The PDK used here is ASAP7 with modified .lib files: the timing, capacitance and power values were changed, while the .lef, .gds and wire RC files are unchanged. All results below are for the modified .lib, and differ from what the original PDK gives.

===== config.mk =====
export PLATFORM = asap7
export DESIGN_NAME = mcs4_fetch_seq
export DESIGN_NICKNAME = d
export VERILOG_FILES = /design/src/rtl/mcs4_fetch_seq.sv
export SDC_FILE = /design/constraint.sdc
export NUM_CORES = 1
export LEC_CHECK = 0
export ABC_AREA = 1
export BUFFER_PORTS_ARGS = -buffer_cell BUFx3_ASAP7_75t_R
export CORE_ASPECT_RATIO = 1.1
export CORE_UTILIZATION = 55
export CORNER = TC
export CTS_BUF_LIST = BUFx2_ASAP7_75t_R
export CTS_CLUSTER_DIAMETER = 10
export DETAILED_ROUTE_END_ITERATION = 12
export PLACE_DENSITY = 0.89
export SYNTH_ARGS = -nofsm -noshare
export SYNTH_HDL_FRONTEND = slang
export SYNTH_SLANG_ARGS = --single-unit
export TC_NLDM_LIB_FILES = /design/modified/asap7sc7p5t_AO_RVT_TT_nldm_211120.lib /design/modified/asap7sc7p5t_INVBUF_RVT_TT_nldm_220122.lib /design/modified/asap7sc7p5t_OA_RVT_TT_nldm_211120.lib /design/modified/asap7sc7p5t_SIMPLE_RVT_TT_nldm_211120.lib /design/modified/asap7sc7p5t_SEQ_RVT_TT_nldm_220123.lib

===== constraint.sdc =====
# times in ps, capacitances in fF
create_clock -name clk -period 191 [get_ports clk]
set_clock_uncertainty 20 [all_clocks]
set_input_delay 0 -clock clk [delete_from_list [all_inputs] [get_ports clk]]
set_output_delay 0 -clock clk [all_outputs]
set_load 2 [all_outputs]

===== src/rtl/mcs4_fetch_seq.sv =====
// -----------------------------------------------------------------------------
// mcs4_fetch_seq
//
// Purpose:
//   MCS-4 style instruction fetch sequencer. Walks the eight-phase machine
//   cycle A1 A2 A3 M1 M2 X1 X2 X3. It drives the 12-bit program counter onto
//   the 4-bit bus during A1..A3 and captures the instruction nibbles during
//   M1/M2. It strobes instr_valid in X1 and raises sync in X3. The PC advances
//   (or jumps) on the X3->A1 transition. Two-word instructions are tracked so
//   that their second byte is flagged and not decoded again.
//
// Parameters:
//   RESET_PC       program counter value loaded on reset
//
// Ports:
//   clk            single clock, all state updates on rising edge
//   rst_n          synchronous active-low reset
//   en             advance enable; phase and all state hold when low
//   data_in[3:0]   ROM data-bus nibble
//   pc_load_valid  jump request, honoured only in X3 with en=1
//   pc_load_addr   jump target
//   data_out[3:0]  address nibble driven to the bus (A1..A3), else 0
//   data_oe        bus drive enable (A1..A3)
//   sync           high during X3
//   cyc[2:0]       current phase, A1=0 .. X3=7
//   pc[11:0]       address of the instruction byte being fetched
//   instr[7:0]     captured byte {opr, opa}
//   instr_valid    one-clock strobe in X1 (with en=1): instr is complete
//   second_word    current fetch is the second byte of a two-word instruction
//   instr_count    (only with MCS4_FETCH_ICOUNT_EN) saturating count of
//                  instruction-start strobes (instr_valid with second_word=0)
//
// Build option:
//   `define MCS4_FETCH_ICOUNT_EN to add the instr_count output and its counter.
// -----------------------------------------------------------------------------
module mcs4_fetch_seq #(
  parameter logic [11:0] RESET_PC = 12'h000
) (
  input  logic        clk,
  input  logic        rst_n,
  input  logic        en,
  input  logic [3:0]  data_in,
  input  logic        pc_load_valid,
  input  logic [11:0] pc_load_addr,
  output logic [3:0]  data_out,
  output logic        data_oe,
  output logic        sync,
  output logic [2:0]  cyc,
  output logic [11:0] pc,
  output logic [7:0]  instr,
  output logic        instr_valid,
  output logic        second_word
`ifdef MCS4_FETCH_ICOUNT_EN
  ,
  output logic [15:0] instr_count
`endif
);

  typedef enum logic [2:0] {
    CYC_A1 = 3'd0,
    CYC_A2 = 3'd1,
    CYC_A3 = 3'd2,
    CYC_M1 = 3'd3,
    CYC_M2 = 3'd4,
    CYC_X1 = 3'd5,
    CYC_X2 = 3'd6,
    CYC_X3 = 3'd7
  } cyc_e;

  // OPR codes of instructions that occupy two bytes. FIM and SRC share an
  // OPR and are told apart by opa[0] (FIM when 0).
  localparam logic [3:0] OPR_JCN     = 4'h1;
  localparam logic [3:0] OPR_FIM_SRC = 4'h2;
  localparam logic [3:0] OPR_JUN     = 4'h4;
  localparam logic [3:0] OPR_JMS     = 4'h5;
  localparam logic [3:0] OPR_ISZ     = 4'h7;

  cyc_e        cyc_q, cyc_d;
  logic [11:0] pc_q, pc_d;
  logic [7:0]  instr_q, instr_d;
  logic        second_word_q, second_word_d;
  logic        two_word;

  // Classification of the byte captured during this machine cycle.
  always_comb begin
    two_word = 1'b0;
    unique case (instr_q[7:4])
      OPR_JCN, OPR_JUN, OPR_JMS, OPR_ISZ: two_word = 1'b1;
      OPR_FIM_SRC:                        two_word = ~instr_q[0];
      default:                            two_word = 1'b0;
    endcase
  end

  always_comb begin
    cyc_d         = cyc_q;
    pc_d          = pc_q;
    instr_d       = instr_q;
    second_word_d = second_word_q;
    if (en) begin
      // X3 wraps naturally to A1 in 3-bit arithmetic.
      cyc_d = cyc_e'(cyc_q + 3'd1);
      unique case (cyc_q)
        CYC_M1: instr_d = {data_in, instr_q[3:0]};
        CYC_M2: instr_d = {instr_q[7:4], data_in};
        CYC_X3: begin
          pc_d = pc_load_valid ? pc_load_addr : pc_q + 12'd1;
          // A second byte is never decoded, so a jump target whose bytes
          // look like another two-word opcode cannot chain. A jump taken at
          // the first word's X3 still fetches the second byte (from the
          // target), so the flag ignores pc_load_valid.
          second_word_d = ~second_word_q & two_word;
        end
        default: ;
      endcase
    end
  end

  always_ff @(posedge clk) begin
    if (!rst_n) begin
      cyc_q         <= CYC_A1;
      pc_q          <= RESET_PC;
      instr_q       <= 8'h00;
      second_word_q <= 1'b0;
    end else begin
      cyc_q         <= cyc_d;
      pc_q          <= pc_d;
      instr_q       <= instr_d;
      second_word_q <= second_word_d;
    end
  end

  // Bus-facing outputs are decoded from the registered phase and gated by
  // rst_n so that nothing is driven while reset is held.
  always_comb begin
    data_out = 4'h0;
    if (rst_n) begin
      unique case (cyc_q)
        CYC_A1:  data_out = pc_q[3:0];
        CYC_A2:  data_out = pc_q[7:4];
        CYC_A3:  data_out = pc_q[11:8];
        default: data_out = 4'h0;
      endcase
    end
  end

  assign data_oe     = rst_n & ((cyc_q == CYC_A1) | (cyc_q == CYC_A2) | (cyc_q == CYC_A3));
  assign sync        = rst_n & (cyc_q == CYC_X3);
  assign instr_valid = rst_n & en & (cyc_q == CYC_X1);

  assign cyc         = cyc_q;
  assign pc          = pc_q;
  assign instr       = instr_q;
  assign second_word = second_word_q;

`ifdef MCS4_FETCH_ICOUNT_EN
  logic [15:0] icount_q, icount_d;

  // Counts instruction starts only: the second byte of a pair is not counted.
  always_comb begin
    icount_d = icount_q;
    if (instr_valid && !second_word_q && (icount_q != 16'hFFFF)) begin
      icount_d = icount_q + 16'd1;
    end
  end

  always_ff @(posedge clk) begin
    if (!rst_n) begin
      icount_q <= 16'h0000;
    end else begin
      icount_q <= icount_d;
    end
  end

  assign instr_count = icount_q;
`endif

endmodule

===== asap7_excerpts/config.mk =====
# From asap7/config.mk (excerpt)
# A value set with ?= is a default, which the design's own settings replace.
export DONT_USE_CELLS          = *x1p*_ASAP7* *xp*_ASAP7*
export DONT_USE_CELLS          += SDF* ICG*
export IO_PLACER_H             ?= M4
export IO_PLACER_V             ?= M5
export PLACE_DENSITY ?= 0.60
export MIN_ROUTING_LAYER       ?= M2
export MIN_CLK_ROUTING_LAYER   ?= M4
export MAX_ROUTING_LAYER       ?= M7

===== asap7_excerpts/tech.lef =====
# From asap7/lef/asap7_tech_1x_201209.lef (excerpt)
LAYER M2
  TYPE ROUTING ;
  DIRECTION HORIZONTAL ;
  WIDTH 0.018 ;
  PITCH 0.045 0.036 ;
END M2
LAYER M3
  TYPE ROUTING ;
  DIRECTION VERTICAL ;
  PITCH 0.036 ;
  WIDTH 0.018 ;
END M3
LAYER M4
  TYPE ROUTING ;
  DIRECTION HORIZONTAL ;
  PITCH 0.048 ;
  WIDTH 0.024 ;
END M4
LAYER M5
  TYPE ROUTING ;
  DIRECTION VERTICAL ;
  PITCH 0.048 ;
  WIDTH 0.024 ;
END M5
LAYER M6
  TYPE ROUTING ;
  DIRECTION HORIZONTAL ;
  PITCH 0.064 ;
  WIDTH 0.032 ;
END M6
LAYER M7
  TYPE ROUTING ;
  DIRECTION VERTICAL ;
  PITCH 0.064 ;
  WIDTH 0.032 ;
  TYPE ROUTING ;
  DIRECTION VERTICAL ;
END M7
# From asap7/lef/asap7sc7p5t_28_R_1x_220121a.lef (excerpt)
SITE asap7sc7p5t
  CLASS CORE ;
  SIZE 0.054 BY 0.270 ;
END asap7sc7p5t

===== asap7_excerpts/setRC.tcl =====
# From asap7/setRC.tcl (excerpt)
# Resistance in kohm and capacitance in fF, per um of wire. Final timing uses extracted values instead.
set_layer_rc -layer M2 -resistance 4.62311E-02 -capacitance 1.84542E-01
set_layer_rc -layer M3 -resistance 3.63251E-02 -capacitance 1.53955E-01
set_layer_rc -layer M4 -resistance 2.03083E-02 -capacitance 1.89434E-01
set_layer_rc -layer M5 -resistance 1.93005E-02 -capacitance 1.71593E-01
set_layer_rc -layer M6 -resistance 1.18619E-02 -capacitance 1.76146E-01
set_layer_rc -layer M7 -resistance 1.25311E-02 -capacitance 1.47030E-01
set_wire_rc -signal -resistance 3.23151E-02 -capacitance 1.73323E-01
set_wire_rc -clock -resistance 5.13971E-02 -capacitance 1.44549E-01

===== asap7_excerpts/modified/cells.lib =====
/* Modified .lib (not the original ASAP7 values) */
/* Excerpt of the modified library that the flow read. Cells: for some kinds of gate, the type with
   the most instances after synthesis (run 1). Some cells of the worst setup path after layout (run
   1) are included. Some of that path's arcs have their delay table, with only the index points near
   the path's slews and loads. Of an arc's conditions, only those that set its delay on the path are
   kept. Further tables are examples, with their first few index points only. Units and nominal
   conditions, the same in each file, are given once. Other cells, attributes and tables are
   omitted. */
/* /design/modified/asap7sc7p5t_AO_RVT_TT_nldm_211120.lib (modified) */
library (asap7sc7p5t_AO_RVT_TT_nldm_211120) {
  delay_model : table_lookup;
  capacitive_load_unit (1,ff);
  leakage_power_unit : "1pW";
  time_unit : "1ps";
  voltage_unit : "1V";
  nom_voltage : 0.7;
  lu_table_template (delay_template_7x7_x1) {
    variable_1 : input_net_transition;
    variable_2 : total_output_net_capacitance;
  }
  cell (AOI21x1_ASAP7_75t_R) {
    area : 0.11664;
    leakage_power () {
      value : 100.298;
    }
    pin (Y) {
      direction : output;
      function : "(!A1 * !B) + (!A2 * !B)";
      timing () {
        related_pin : "A1";
        timing_sense : negative_unate;
        timing_type : combinational;
        cell_rise (delay_template_7x7_x1) {
          index_1 ("5, 10, 20");
          index_2 ("0.36, 0.72");
          values ( \
            "7.56607, 8.98102", \
            "8.72096, 10.1225", \
            "10.4441, 12.1313" \
          );
        }
      }
    }
    pin (A1) {
      direction : input;
      capacitance : 1.01239;
    }
    pin (A2) {
      direction : input;
      capacitance : 0.876593;
    }
    pin (B) {
      direction : input;
      capacitance : 1.03228;
    }
  }
}
/* /design/modified/asap7sc7p5t_INVBUF_RVT_TT_nldm_220122.lib (modified) */
library (asap7sc7p5t_INVBUF_RVT_TT_nldm_211120) {
  lu_table_template (delay_template_7x7_x1) {
    variable_1 : input_net_transition;
    variable_2 : total_output_net_capacitance;
  }
  cell (BUFx2_ASAP7_75t_R) {
    area : 0.0729;
    leakage_power () {
      value : 73.67;
    }
    pin (Y) {
      direction : output;
      function : "A";
      timing () {
        related_pin : "A";
        timing_sense : positive_unate;
        timing_type : combinational;
        cell_rise (delay_template_7x7_x1) {
          index_1 ("5, 10, 20");
          index_2 ("1.44, 2.88");
          values ( \
            "8.91233, 10.6572", \
            "9.84786, 11.5561", \
            "11.548, 13.2678" \
          );
        }
      }
    }
    pin (A) {
      direction : input;
      capacitance : 0.480851;
    }
  }
  cell (INVx1_ASAP7_75t_R) {
    area : 0.04374;
    leakage_power () {
      value : 34.2764;
    }
    pin (Y) {
      direction : output;
      function : "!A";
    }
    pin (A) {
      direction : input;
      capacitance : 0.464946;
    }
  }
  cell (INVx8_ASAP7_75t_R) {
    area : 0.1458;
    pin (Y) {
      direction : output;
      function : "!A";
      timing () {
        related_pin : "A";
        timing_sense : negative_unate;
        timing_type : combinational;
        cell_rise (delay_template_7x7_x1) {
          index_1 ("10, 20");
          index_2 ("5.76, 11.52");
          values ( \
            "7.96213, 10.703", \
            "10.476, 14.02" \
          );
        }
      }
    }
    pin (A) {
      direction : input;
      capacitance : 3.45793;
    }
  }
}
/* /design/modified/asap7sc7p5t_OA_RVT_TT_nldm_211120.lib (modified) */
library (asap7sc7p5t_OA_RVT_TT_nldm_211120) {
  lu_table_template (delay_template_7x7_x1) {
    variable_1 : input_net_transition;
    variable_2 : total_output_net_capacitance;
  }
  power_lut_template (power_template_7x7_x1) {
    variable_1 : input_transition_time;
    variable_2 : total_output_net_capacitance;
  }
  cell (OAI21x1_ASAP7_75t_R) {
    area : 0.11664;
    leakage_power () {
      value : 56.034;
    }
    pin (Y) {
      direction : output;
      function : "(!A1 * !A2) + (!B)";
      timing () {
        related_pin : "B";
        timing_sense : negative_unate;
        timing_type : combinational;
        when : "(!A1 * A2)";
        cell_fall (delay_template_7x7_x1) {
          index_1 ("5, 10, 20");
          index_2 ("0.72, 1.44");
          values ( \
            "5.01874, 6.34089", \
            "5.9874, 7.24833", \
            "7.57498, 9.15384" \
          );
        }
      }
      internal_power () {
        related_pin : "B";
        when : "(!A1 * A2)";
        rise_power (power_template_7x7_x1) {
          index_1 ("5, 10");
          index_2 ("0.72, 1.44, 2.88");
          values ( \
            "0.353617, 0.357415, 0.363517", \
            "0.343316, 0.350195, 0.352695" \
          );
        }
      }
    }
    pin (A1) {
      direction : input;
      capacitance : 1.07903;
    }
    pin (A2) {
      direction : input;
      capacitance : 0.923922;
    }
    pin (B) {
      direction : input;
      capacitance : 1.21317;
    }
  }
}
/* /design/modified/asap7sc7p5t_SIMPLE_RVT_TT_nldm_211120.lib (modified) */
library (asap7sc7p5t_SIMPLE_RVT_TT_nldm_211120) {
  lu_table_template (delay_template_7x7_x1) {
    variable_1 : input_net_transition;
    variable_2 : total_output_net_capacitance;
  }
  power_lut_template (power_template_7x7_x1) {
    variable_1 : input_transition_time;
    variable_2 : total_output_net_capacitance;
  }
  cell (AND3x1_ASAP7_75t_R) {
    area : 0.08748;
    leakage_power () {
      value : 64.4864;
    }
    pin (Y) {
      direction : output;
      function : "(A * B * C)";
      timing () {
        related_pin : "B";
        timing_sense : positive_unate;
        timing_type : combinational;
        cell_rise (delay_template_7x7_x1) {
          index_1 ("5, 10");
          index_2 ("1.44, 2.88");
          values ( \
            "16.0237, 19.904", \
            "16.7035, 20.5751" \
          );
        }
      }
    }
    pin (A) {
      direction : input;
      capacitance : 0.477702;
    }
    pin (B) {
      direction : input;
      capacitance : 0.447942;
    }
    pin (C) {
      direction : input;
      capacitance : 0.447355;
    }
  }
  cell (NAND2x1_ASAP7_75t_R) {
    area : 0.08748;
    leakage_power () {
      value : 34.6695;
    }
    pin (Y) {
      direction : output;
      function : "(!A) + (!B)";
      internal_power () {
        related_pin : "B";
        rise_power (power_template_7x7_x1) {
          index_1 ("5, 10");
          index_2 ("0.72, 1.44, 2.88");
          values ( \
            "0.215223, 0.223785, 0.230719", \
            "0.206756, 0.213464, 0.221223" \
          );
        }
      }
    }
    pin (A) {
      direction : input;
      capacitance : 0.970379;
    }
    pin (B) {
      direction : input;
      capacitance : 0.970524;
    }
  }
  cell (NAND2x2_ASAP7_75t_R) {
    area : 0.1458;
    pin (Y) {
      direction : output;
      function : "(!A) + (!B)";
      timing () {
        related_pin : "B";
        timing_sense : negative_unate;
        timing_type : combinational;
        cell_fall (delay_template_7x7_x1) {
          index_1 ("10, 20");
          index_2 ("1.44, 2.88, 5.76");
          values ( \
            "5.13369, 6.4909, 9.1029", \
            "6.42735, 8.23025, 11.0863" \
          );
        }
      }
    }
    pin (A) {
      direction : input;
      capacitance : 1.88361;
    }
    pin (B) {
      direction : input;
      capacitance : 1.99873;
    }
  }
  cell (NOR2x1_ASAP7_75t_R) {
    area : 0.08748;
    leakage_power () {
      value : 52.5202;
    }
    pin (Y) {
      direction : output;
      function : "(!A * !B)";
      timing () {
        related_pin : "A";
        timing_sense : negative_unate;
        timing_type : combinational;
        cell_rise (delay_template_7x7_x1) {
          index_1 ("5, 10, 20");
          index_2 ("0.72, 1.44");
          values ( \
            "8.54645, 11.13", \
            "9.93105, 12.535", \
            "12.1294, 15.0269" \
          );
        }
      }
    }
    pin (A) {
      direction : input;
      capacitance : 0.811102;
    }
    pin (B) {
      direction : input;
      capacitance : 0.823916;
    }
  }
  cell (OR3x1_ASAP7_75t_R) {
    area : 0.08748;
    leakage_power () {
      value : 47.4175;
    }
    pin (Y) {
      direction : output;
      function : "(A) + (B) + (C)";
      timing () {
        related_pin : "A";
        timing_sense : positive_unate;
        timing_type : combinational;
        cell_rise (delay_template_7x7_x1) {
          index_1 ("5, 10, 20");
          index_2 ("0.72, 1.44, 2.88");
          values ( \
            "8.91415, 10.9645, 14.8611", \
            "10.0369, 12.0834, 15.9861", \
            "11.9631, 14.0146, 17.9216" \
          );
        }
      }
    }
    pin (A) {
      direction : input;
      capacitance : 0.479122;
    }
    pin (B) {
      direction : input;
      capacitance : 0.44798;
    }
    pin (C) {
      direction : input;
      capacitance : 0.448212;
    }
  }
  cell (XOR2x1_ASAP7_75t_R) {
    area : 0.17496;
    leakage_power () {
      value : 181.015;
    }
    pin (Y) {
      direction : output;
      function : "(A * !B) + (!A * B)";
      timing () {
        related_pin : "A";
        timing_sense : positive_unate;
        timing_type : combinational;
        when : "!B";
        cell_rise (delay_template_7x7_x1) {
          index_1 ("5, 10, 20");
          index_2 ("0.72, 1.44, 2.88");
          values ( \
            "10.6575, 12.6122, 16.2527", \
            "11.7176, 13.634, 17.2863", \
            "13.7107, 15.608, 19.2478" \
          );
        }
      }
    }
    pin (A) {
      direction : input;
      capacitance : 1.10887;
    }
    pin (B) {
      direction : input;
      capacitance : 1.11148;
    }
  }
}
/* /design/modified/asap7sc7p5t_SEQ_RVT_TT_nldm_220123.lib (modified) */
library (asap7sc7p5t_SEQ_RVT_TT_nldm_220123) {
  lu_table_template (delay_template_7x7) {
    variable_1 : input_net_transition;
    variable_2 : total_output_net_capacitance;
  }
  power_lut_template (passive_power_template_7x1) {
    variable_1 : input_transition_time;
  }
  cell (DFFHQNx1_ASAP7_75t_R) {
    area : 0.2916;
    leakage_power () {
      value : 195.276;
    }
    pin (QN) {
      direction : output;
      function : "IQN";
    }
    pin (CLK) {
      direction : input;
      capacitance : 0.450999;
      internal_power () {
        when : "(!D * !QN)";
        fall_power (passive_power_template_7x1) {
          index_1 ("5, 10");
          values ( \
            "0.413163, 0.410692" \
          );
        }
      }
    }
    pin (D) {
      direction : input;
      capacitance : 0.530881;
    }
    ff (IQN,IQNN) {
      clocked_on : "CLK";
      next_state : "!D";
    }
  }
  cell (DFFHQNx2_ASAP7_75t_R) {
    area : 0.30618;
    pin (QN) {
      direction : output;
      function : "IQN";
      timing () {
        related_pin : "CLK";
        timing_sense : non_unate;
        timing_type : rising_edge;
        cell_fall (delay_template_7x7) {
          index_1 ("20, 40");
          index_2 ("1.44, 2.88");
          values ( \
            "40.3131, 44.2337", \
            "43.9957, 47.9119" \
          );
        }
      }
    }
    pin (CLK) {
      direction : input;
      capacitance : 0.451116;
    }
    pin (D) {
      direction : input;
      capacitance : 0.531078;
    }
    ff (IQN,IQNN) {
      clocked_on : "CLK";
      next_state : "!D";
    }
  }
}

(results with the modified .lib)
## The excerpt's cells in the synthesized netlist (run 1)

Cells by type:

| library cell | count | area (um^2) |
|---|---|---|
| OAI21x1 | 25 | 2.916 |
| INVx1 | 25 | 1.094 |
| DFFHQNx1 | 24 | 6.998 |
| NAND2x1 | 17 | 1.487 |
| AND3x1 | 11 | 0.962 |
| NOR2x1 | 10 | 0.875 |
| OR3x1 | 7 | 0.612 |
| NAND2x2 | 6 | 0.875 |
| AOI21x1 | 5 | 0.583 |
| BUFx2 | 3 | 0.219 |
| XOR2x1 | 1 | 0.175 |
| INVx8 | 1 | 0.146 |
| other types (18) | 66 | 7.319 |
| total | 201 | 24.261 |

## Slew, load and delay along the final worst setup path (run 1)

Loads are pin plus wire capacitance. Wire resistance can move a delay away from a plain table lookup.

| launch | value |
|---|---|
| kind | flip-flop to flip-flop |
| launch clock arrival | 25.8 ps |

Arc by arc:

| library cell | pins | edges | wire delay to the input (ps) | input transition (ps) | load capacitance (fF) | cell delay (ps) |
|---|---|---|---|---|---|---|
| DFFHQNx2 | CLK->QN | rise->fall | 0.0 | 24.2 | 1.10 | 40.1 |
| BUFx6f | A->Y | fall->fall | 0.0 | 14.1 | 8.65 | 11.6 |
| INVx11 | A->Y | fall->rise | 1.0 | 8.9 | 4.82 | 6.6 |
| AND3x1 | B->Y | rise->rise | 0.5 | 6.9 | 2.71 | 19.5 |
| NAND2x2 | B->Y | rise->fall | 0.3 | 18.1 | 5.40 | 10.2 |
| INVx8 | A->Y | fall->rise | 0.5 | 14.0 | 11.03 | 10.4 |
| OAI21x1 | B->Y | rise->fall | 3.0 | 18.7 | 0.60 | 7.1 |
| BUFx2 | A->Y | fall->fall | 0.0 | 7.3 | 0.93 | 9.4 |
| BUFx2 | A->Y | fall->fall | 0.1 | 4.1 | 1.31 | 9.3 |
| OAI22x1 | A1->Y | fall->rise | 0.1 | 4.8 | 0.62 | 6.0 |
| BUFx2 | A->Y | rise->rise | 0.1 | 12.4 | 0.76 | 9.4 |
| BUFx2 | A->Y | rise->rise | 0.1 | 4.0 | 0.63 | 7.7 |

| at the end point | value |
|---|---|
| arrival | 179.1 ps |
| required time | 189.2 ps |
| path slack | 10.2 ps |

(results with the modified .lib)
==> impl_metrics.json, run 1 <==
{
  "outcome": "finished, final reports clean",
  "fin_crit_ps": 181,
  "grt_pass1_vias": 2349,
  "place_congestion": 0.523,
  "busiest_layer": "M3",
  "worst_ep_required_time_ps": 189,
  "io_buffers": 50,
  "critPathBufInv": 7,
  "n_antenna_cell": 0,
  "rr_worst_depth": 11,
  "drive_above_1_share_pct": 59.9,
  "dp_hpwl_um": 408,
  "ant_nets": 0,
  "vias_per_cell": 5.93,
  "cts.clk_slew.worst_paths_ps": 24,
  "setup_tns_ps": 0,
  "final_core_util_pct": 87.5,
  "nFillCells": 164,
  "power_mw": 0.225,
  "yosys.area.top_type": "DFFHQNx1",
  "ff2ff_setup_slack_ps": 10,
  "crit_type": "flop to flop",
  "syn-num-nets": 221,
  "clock.fmax_mhz": 5530,
  "cp_max_fo": 8,
  "grtUsagem2_pct": 20.5,
  "cts_num_sinks": 24,
  "clock-root-buffer": "BUFx2",
  "chipWidth_um": 8.33,
  "tightest_slew_ps": 43.8,
  "avgSynthCellArea_um2": 0.121,
  "worstHoldStart": "pc_load_addr[4]",
  "synth_cell_type_count": 30,
  "start_util_pct": 57.4,
  "use_m3_pct": 25.8,
  "rsz0062_at_grt": "no",
  "routed_wirelength_um": 637,
  "grt_max_degree": 15,
  "drtIter0Drc": 18,
  "hold_path_class": "input pin to flop",
  "ys_top_cells_by_area": "DFFHQNx1 (29%), OAI21x1 (12%), NAND2x1 (6.1%), OA211x2 (4.8%), INVx1 (4.5%)",
  "first_pass_iters": 4,
  "slew_violations": 0,
  "cp_top_family": "buffers and inverters",
  "fp.coreArea_um2": 42.3,
  "r2r_end": "pc[2]",
  "pin_count": 51,
  "grtUsageTotal_pct": 10.9,
  "die_h_um": 8.97,
  "synthCells": 201,
  "arrival_ps": 179,
  "die_area_um2": 74.7,
  "clk_latency_ps": 26,
  "placementRows": 25,
  "wl_per_cell_um": 1.60,
  "syn2layout_area_growth_pct": 52.5,
  "htree_levels": 1,
  "path_depth": 11,
  "period_share_pct": 94.7,
  "crit_chain": "BUFx6f, INVx11, AND3x1, NAND2x2, INVx8, OAI21x1, BUFx2, BUFx2, OAI22x1, BUFx2, BUFx2",
  "grt_pass1_wl_um": 1030,
  "cp_slowest_cell": "DFFHQNx2",
  "endpoint": "pc[2]",
  "ys_seq_elements": 24,
  "gr-usage-m4_pct": 3.62,
  "crit_top_cell": "BUFx2",
  "slowest_delay_ps": 40,
  "via_count": 2353,
  "place_inst": 296,
  "power.density_nw_per_um2": 6070,
  "timing.rr.start": "cyc[2]",
  "finalSetupViolations": 0,
  "overflow": 0,
  "timing.hold.ws_ps": 1.99,
  "min_path_cells": 8,
  "hold_viol_final": 0,
  "max_slew_margin_pct": 86.3,
  "cp-startpoint": "cyc[2]",
  "synth_area_um2": 24.3,
  "p_leak_nw": 23.9,
  "peakVddDrop_mv": 2.50,
  "ys.warnings.count": 1,
  "cts_tree": "done",
  "endpoint_kind": "flop",
  "max_cap_violations": 0,
  "start_kind": "flop",
  "yosysTopAreaCellShare_pct": 28.8,
  "fin_nets": 368,
  "fin_cells": 397,
  "ys_seq_area_share_pct": 28.8,
  "drc": 0,
  "cts_inserted_buffers": 3,
  "clockBufferDepth": 2
}
[sequential cells by signal, summed over array words and instances, names as in the netlist]
signal       count
pc              12
instr            8
second_word      1
cyc              3
[tightest hold or removal path, delay by kind of cell]
kind                   cells  cell delay (ps)
buffers and inverters      6               49
AO/OA/AOI/OAI              2                9
[power breakdown]
part / internal [mW] / switching (mW)
Clock: 0.0123 / 0.0481
Sequential: 0.108 / 0.00147
Combinational: 0.0260 / 0.0284
[stage by stage]
step / setup WS [ps] / area [um^2]
2_1_floorplan: 43.6 / 24.3
3_3_place_gp: 35.7 / 29.5
3_5_place_dp: 34.0 / 29.5
4_1_cts: 3.16 / 36.6
5_1_grt: 7.71 / 37.0
6_report: 10.2 / 37.0
[final cells by class]
class	count	area (um^2)	share of cell area, %
Tap cell	50	1.46	3.94
Sequential cell	24	7.03	19.0
Clock buffer	3	0.219	0.591
Inverter	38	2.14	5.79
Clock inverter	1	0.0875	0.236
Timing Repair Buffer	149	11.7	31.7
Multi-Input combinational cell	132	14.3	38.7
[synthesized netlist by cell type]
| cell | count |
|---|---|
| BUFx3 | 2 |
| BUFx6f | 1 |
| INVx8 | 1 |
| INVx2 | 6 |
| NAND2x1 | 17 |
| AND3x4 | 2 |
| INVx1 | 25 |
| XOR2x1 | 1 |
| DFFHQNx1 | 24 |
| INVx11 | 1 |
| INVx3 | 5 |
| AND2x4 | 2 |
| NOR2x1 | 10 |
| AOI22x1 | 1 |
| AND3x1 | 11 |
| OR4x1 | 1 |
| NAND3x1 | 3 |
| OA211x2 | 10 |
| OA21x2 | 9 |
| BUFx12f | 1 |
| AND2x2 | 10 |
| BUFx2 | 3 |
| AO21x1 | 5 |
| OR3x1 | 7 |
| AOI21x1 | 5 |
| OAI22x1 | 5 |
| XOR2x2 | 1 |
| OAI21x1 | 25 |
| NAND2x2 | 6 |
| AND5x1 | 1 |
[timing repair]
item,4_1_cts,5_1_grt
endpoints found under the setup margin,0,2
hold endpoints to repair,24,0
setup buffers,0,4
resized for setup,0,2
hold buffers,93,0
[kinds of logic (layout without fill, tap and decap cells)]
logic type | Yosys count | in the layout | share of synthesized area, %
XOR/XNOR | 2 | 2 | 1.38
buffers and inverters | 45 | 191 | 12.1
flip-flops | 24 | 24 | 28.8
AND/OR/NAND/NOR | 70 | 70 | 29.2
AO/OA/AOI/OAI | 60 | 60 | 28.4
[worst min-delay path by stage]
stage	end	slack [ps]
finish	pc[4]	2
global route	pc[4]	4
CTS	pc[4]	2
detailed placement	pc[5]	-8
global placement	pc[5]	-9
floorplan	pc[3]	-17
[per-layer routing]
metal  up-vias  wire length [um]  part of all wire (%)
M1         952                 -                     -
M2        1236               204                    32
M3         133               341                    54
M4          32                64                    10
M5           0                26                   4.1
M6           0                 0                     0
M7           -                 0                     0
[cell usage in the layout, fill, tap and decap left out, drive strengths merged, types with 9 or more instances in the layout]
cell,n
AND2,12
OA211,10
INV,39
AND3,13
OA21,9
NAND2,23
DFFHQN,24
BUF,152
OAI21,25
NOR2,10
Power figures use the tool's default switching activity.
==> run 2, diff against run 1 <==
HOLD_SLACK_MARGIN = 5.0   (was unset)
TNS_END_PERCENT = 5   (was unset)
(results with the modified .lib)
==> run 2 against run 1 <==
Effect of this change: the run now ends with setup timing unresolved; largest power group unchanged; critical path depth decreased by 1; clock-buffer cell count stayed put; global-route usage is 0.35 points higher; flip-flop and latch count is the same; hold slack gained 3.5 ps; wire length rose by 12%; largest cell class unchanged; final area is 3.0% higher; combinational power rose by 7.2%; die area did not move; register-to-register slack worse by 12 ps; total power increased by 3.0%; sequential share of layout area fell by 0.55 points.
==> impl_metrics.json, run 2 (synthesis gave the netlist of run 1 again) <==
{
  "vias_per_cell": 6.06,
  "ff2ff_setup_slack_ps": -2,
  "drive_above_1_share_pct": 61.7,
  "ant_nets": 0,
  "clk_latency_ps": 27,
  "clock-root-buffer": "BUFx2",
  "critPathBufInv": 6,
  "drc": 0,
  "use_m3_pct": 26.8,
  "fin_nets": 384,
  "io_buffers": 50,
  "largest_reg_flops": 12,
  "syn2layout_area_growth_pct": 57.0,
  "outcome": "finished with violations",
  "fin_crit_ps": 193,
  "crit_chain": "INVx11, AND3x1, NAND2x2, INVx8, OAI21x1, BUFx2, OAI22x1, BUFx2, BUFx2, BUFx2",
  "drtIter0Drc": 14,
  "start_kind": "flop",
  "grtUsageTotal_pct": 11.2,
  "peakVddDrop_mv": 2.31,
  "grt_pass1_wl_um": 1060,
  "slowest_delay_ps": 56,
  "most-common-layout-cells": "BUFx2 (113), BUFx3 (55), INVx1 (25), OAI21x1 (25), DFFHQNx1 (22)",
  "cts_num_sinks": 24,
  "worstHoldStart": "pc_load_valid",
  "htree_levels": 1,
  "min_path_cells": 7,
  "die_area_um2": 74.7,
  "final_common_cell": "BUFx2",
  "crit_type": "flop to flop",
  "grt_pass1_vias": 2394,
  "first_pass_iters": 4,
  "placementRows": 25,
  "die_h_um": 8.97,
  "n_antenna_cell": 0,
  "p_leak_nw": 24.4,
  "hold_viol_final": 0,
  "start_util_pct": 57.4,
  "violations": "setup timing",
  "r2r_end": "pc[5]",
  "max_cap_violations": 0,
  "place_area_um2": 29.5,
  "crit_top_cell": "BUFx2",
  "slew_violations": 0,
  "worst_ep_required_time_ps": 190,
  "grt_max_degree": 15,
  "grtUsagem2_pct": 21.0,
  "routed_wirelength_um": 714,
  "via_count": 2502,
  "nFillCells": 140,
  "max_slew_margin_pct": 85.7,
  "cp_max_fo": 8,
  "post-route-cell-area_um2": 38.1,
  "hold_path_class": "input pin to flop",
  "wl_per_cell_um": 1.73,
  "whs_endpoint": "pc[10]",
  "dp_hpwl_um": 408,
  "period_share_pct": 101,
  "pin_count": 51,
  "clock.fmax_mhz": 5190,
  "arrival_ps": 191,
  "finalSetupViolations": 1,
  "busiest_layer": "M3",
  "cp_slowest_cell": "DFFHQNx2",
  "overflow": 0,
  "cts_inserted_buffers": 3,
  "cp_top_family": "buffers and inverters",
  "power.density_nw_per_um2": 6070,
  "tightest_slew_ps": 45.8,
  "fin_ws_ps": -1.59,
  "gr-usage-m4_pct": 3.74,
  "place_congestion": 0.523,
  "timing.rr.start": "cyc[2]",
  "chipWidth_um": 8.33,
  "rr_worst_depth": 10,
  "final_core_util_pct": 90.1,
  "endpoint_kind": "flop",
  "clockBufferDepth": 2,
  "cts_tree": "done",
  "cts.clk_slew.worst_paths_ps": 26,
  "fp.coreArea_um2": 42.3
}
-- run 2: cell types whose count changed in the layout (fill, tap and decap cells not counted) --
cell	change
BUFx2	+17
BUFx6f	-1
-- run 2: how the worst max path moves through the flow --
stage                     cells past startpoint    end    from
after detailed placement                      6  pc[3]  cyc[2]
final                                        10  pc[5]  cyc[2]
after global placement                        6  pc[4]  cyc[2]
after CTS                                    10  pc[5]  cyc[2]
after global routing                         10  pc[5]  cyc[2]
after floorplan                               7  pc[3]  cyc[1]
-- run 2: per-stage QoR --
step,hold WS (ps),cells,power [mW],setup TNS [ps],worst slack [ps]
after floorplan,-17.2,201,0.138,0,43.6
after global placement,-8.93,296,0.150,0,35.7
after detailed placement,-8.49,296,0.151,0,34.0
after CTS,-6.09,402,0.222,0,3.61
after global routing,7.15,413,0.235,-3.08,-3.08
final,5.49,413,0.231,-1.59,-1.59
-- run 2: report_power, final --
group          leakage, nW  internal [mW]  switching (mW)
sequential            4.57          0.108         0.00211
clock                0.179         0.0123          0.0503
combinational         19.7         0.0283          0.0300
total                 24.4          0.149          0.0824
-- run 2: per-layer routing --
metal	vias up	routed length [um]	share of wire, %
M1	984	-	-
M2	1310	225	32
M3	176	392	55
M4	32	73	10
M5	0	22	3.1
M6	0	0	0
M7	-	0	0
-- run 2: timing repair --
item | CTS | global route
resized for setup | 0 | 2
hold buffers | 102 | 8
setup endpoints to repair | 0 | 3
endpoints found under the hold margin | 24 | 5
setup buffers | 0 | 3
-- run 2: cell type report --
| type | instances | area [um^2] | area share, % |
|---|---|---|---|
| inverters | 38 | 2.14 | 5.63 |
| clock inverters | 1 | 0.0875 | 0.230 |
| flip-flops and latches | 24 | 7.03 | 18.5 |
| repair buffers | 165 | 12.8 | 33.7 |
| multi-input cells | 132 | 14.3 | 37.6 |
| well taps | 50 | 1.46 | 3.83 |
| clock buffers | 3 | 0.219 | 0.574 |
-- run 2: tightest hold or removal path, stage by stage --
cell,delay [ps]
BUFx2,8
BUFx3,9
BUFx2,14
AOI21x1,10
OAI21x1,5
BUFx2,8
BUFx2,8
==> run 3, diff against run 2 <==
SETUP_SLACK_MARGIN = 50.0   (was unset)
(results with the modified .lib)
==> run 3 against run 2 <==
Effect of this change: the flow now finishes without violations; critical endpoint is now data_out[1]; fmax grew 12%; via count increased by 3.3%; largest power group unchanged; sequential share of layout area barely moved.
==> impl_metrics.json, run 3 (synthesis gave the netlist of run 1 again) <==
{
  "drtIter0Drc": 23,
  "first_pass_iters": 3,
  "io_buffers": 50,
  "htree_levels": 1,
  "vias_per_cell": 6.30,
  "n_antenna_cell": 0,
  "place_inst": 296,
  "fin_cells": 410,
  "outcome": "finished, final reports clean",
  "worst_ep_required_time_ps": 171,
  "timing.hold.ws_ps": 6.02,
  "routed_wirelength_um": 785,
  "placementRows": 25,
  "hold_viol_final": 0,
  "grt_pass1_wl_um": 1170,
  "final_common_cell": "BUFx2",
  "p_leak_nw": 23.4,
  "period_share_pct": 89.6,
  "cts_tree": "done",
  "dp_hpwl_um": 389,
  "drc": 0,
  "finalSetupViolations": 0,
  "peakVddDrop_mv": 2.20,
  "setup_tns_ps": 0,
  "die_h_um": 8.97,
  "start_kind": "flop",
  "hold_path_class": "input pin to flop",
  "syn2layout_area_growth_pct": 56.8,
  "fp.coreArea_um2": 42.3,
  "die_area_um2": 74.7,
  "rsz0062_at_grt": "yes",
  "slew_violations": 0,
  "cts.clk_slew.worst_paths_ps": 24,
  "wl_per_cell_um": 1.91,
  "via_count": 2585,
  "ant_nets": 0,
  "post-route-cell-area_um2": 38.0,
  "grt_max_degree": 16,
  "endpoint_kind": "output pin",
  "max_cap_violations": 0,
  "cp_max_fo": 4,
  "clockBufferDepth": 2,
  "overflow": 0,
  "power.density_nw_per_um2": 6320,
  "arrival_ps": 151,
  "grt_pass1_vias": 2461,
  "largest_reg_flops": 12,
  "fin_nets": 381,
  "most-common-layout-cells": "BUFx2 (102), BUFx3 (63), INVx1 (25), OAI21x1 (25), DFFHQNx1 (23)",
  "place_area_um2": 29.5,
  "clock.fmax_mhz": 5840,
  "pin_count": 51,
  "drive_above_1_share_pct": 61.4,
  "cts_num_sinks": 24,
  "clock-root-buffer": "BUFx2",
  "max_slew_margin_pct": 85.9,
  "chipWidth_um": 8.33,
  "fin_crit_ps": 171,
  "crit_type": "flop to output pin",
  "grtUsageTotal_pct": 12.7,
  "tightest_slew_ps": 45.1,
  "clk_latency_ps": 26,
  "cts_inserted_buffers": 3,
  "start_util_pct": 57.4,
  "power_mw": 0.240,
  "place_congestion": 0.509
}
## run 3: changes by cell type in the layout (fill, tap and decap cells not counted), sizes merged
cell and delta:
BUF -3
## run 3: power breakdown
group	total, mW	leakage (nW)	switching, mW	internal (mW)
combinational	0.0700	18.7	0.0351	0.0349
clock	0.0604	0.179	0.0481	0.0123
sequential	0.110	4.52	0.00156	0.108
## run 3: what timing repair did
| item | CTS | global route |
|---|---|---|
| hold buffers | 99 | 0 |
| setup buffers | 7 | 4 |
| endpoints found under the hold margin | 24 | 0 |
| endpoints found under the setup margin | 28 | 29 |
| pin swaps | 1 | 0 |
| resized for setup | 2 | 1 |
## run 3: cell type report
cell class | instances | area, um^2
multi-input cells | 132 | 14.4
repair buffers | 162 | 12.7
flip-flops and latches | 24 | 7.01
fillers | 157 | 4.24
inverters | 38 | 2.14
well taps | 50 | 1.46
clock buffers | 3 | 0.219
clock inverters | 1 | 0.0875
## run 3: metrics by stage
stage          utilization [%]  setup WS, ps
6_report                  90.0          19.8
5_1_grt                   90.0          19.2
4_1_cts                   89.1          27.4
3_5_place_dp              69.7          37.3
3_3_place_gp              69.7          38.7
2_1_floorplan                -          43.8
## run 3: worst paths after layout
| check | cells past startpoint | to | slack [ps] | startpoint |
|---|---|---|---|---|
| setup / recovery | 7 | data_out[1] | 20 | cyc[0] |
| hold / removal | 7 | pc[5] | 6 | pc_load_valid |
| setup reg to reg | 8 | pc[2] | 23 | cyc[0] |
| hold reg to reg | 1 | second_word | 15 | second_word |
## run 3: per-layer routing
layer  wire (um)  GRT usage, %  up-vias
M7             0             0        -
M6             0             0        0
M5            25          3.25        0
M4           101          3.28       28
M3           416          29.4      226
M2           241          25.0     1354
M1             -             -      977
## run 3: worst max-delay path, stage by stage, from the launching register on
cell and delay, ps:
DFFHQNx1 41, BUFx3 12, AND2x4 11, AND3x1 10, AO21x1 22, OAI21x1 9
INVx1 9, BUFx3 10
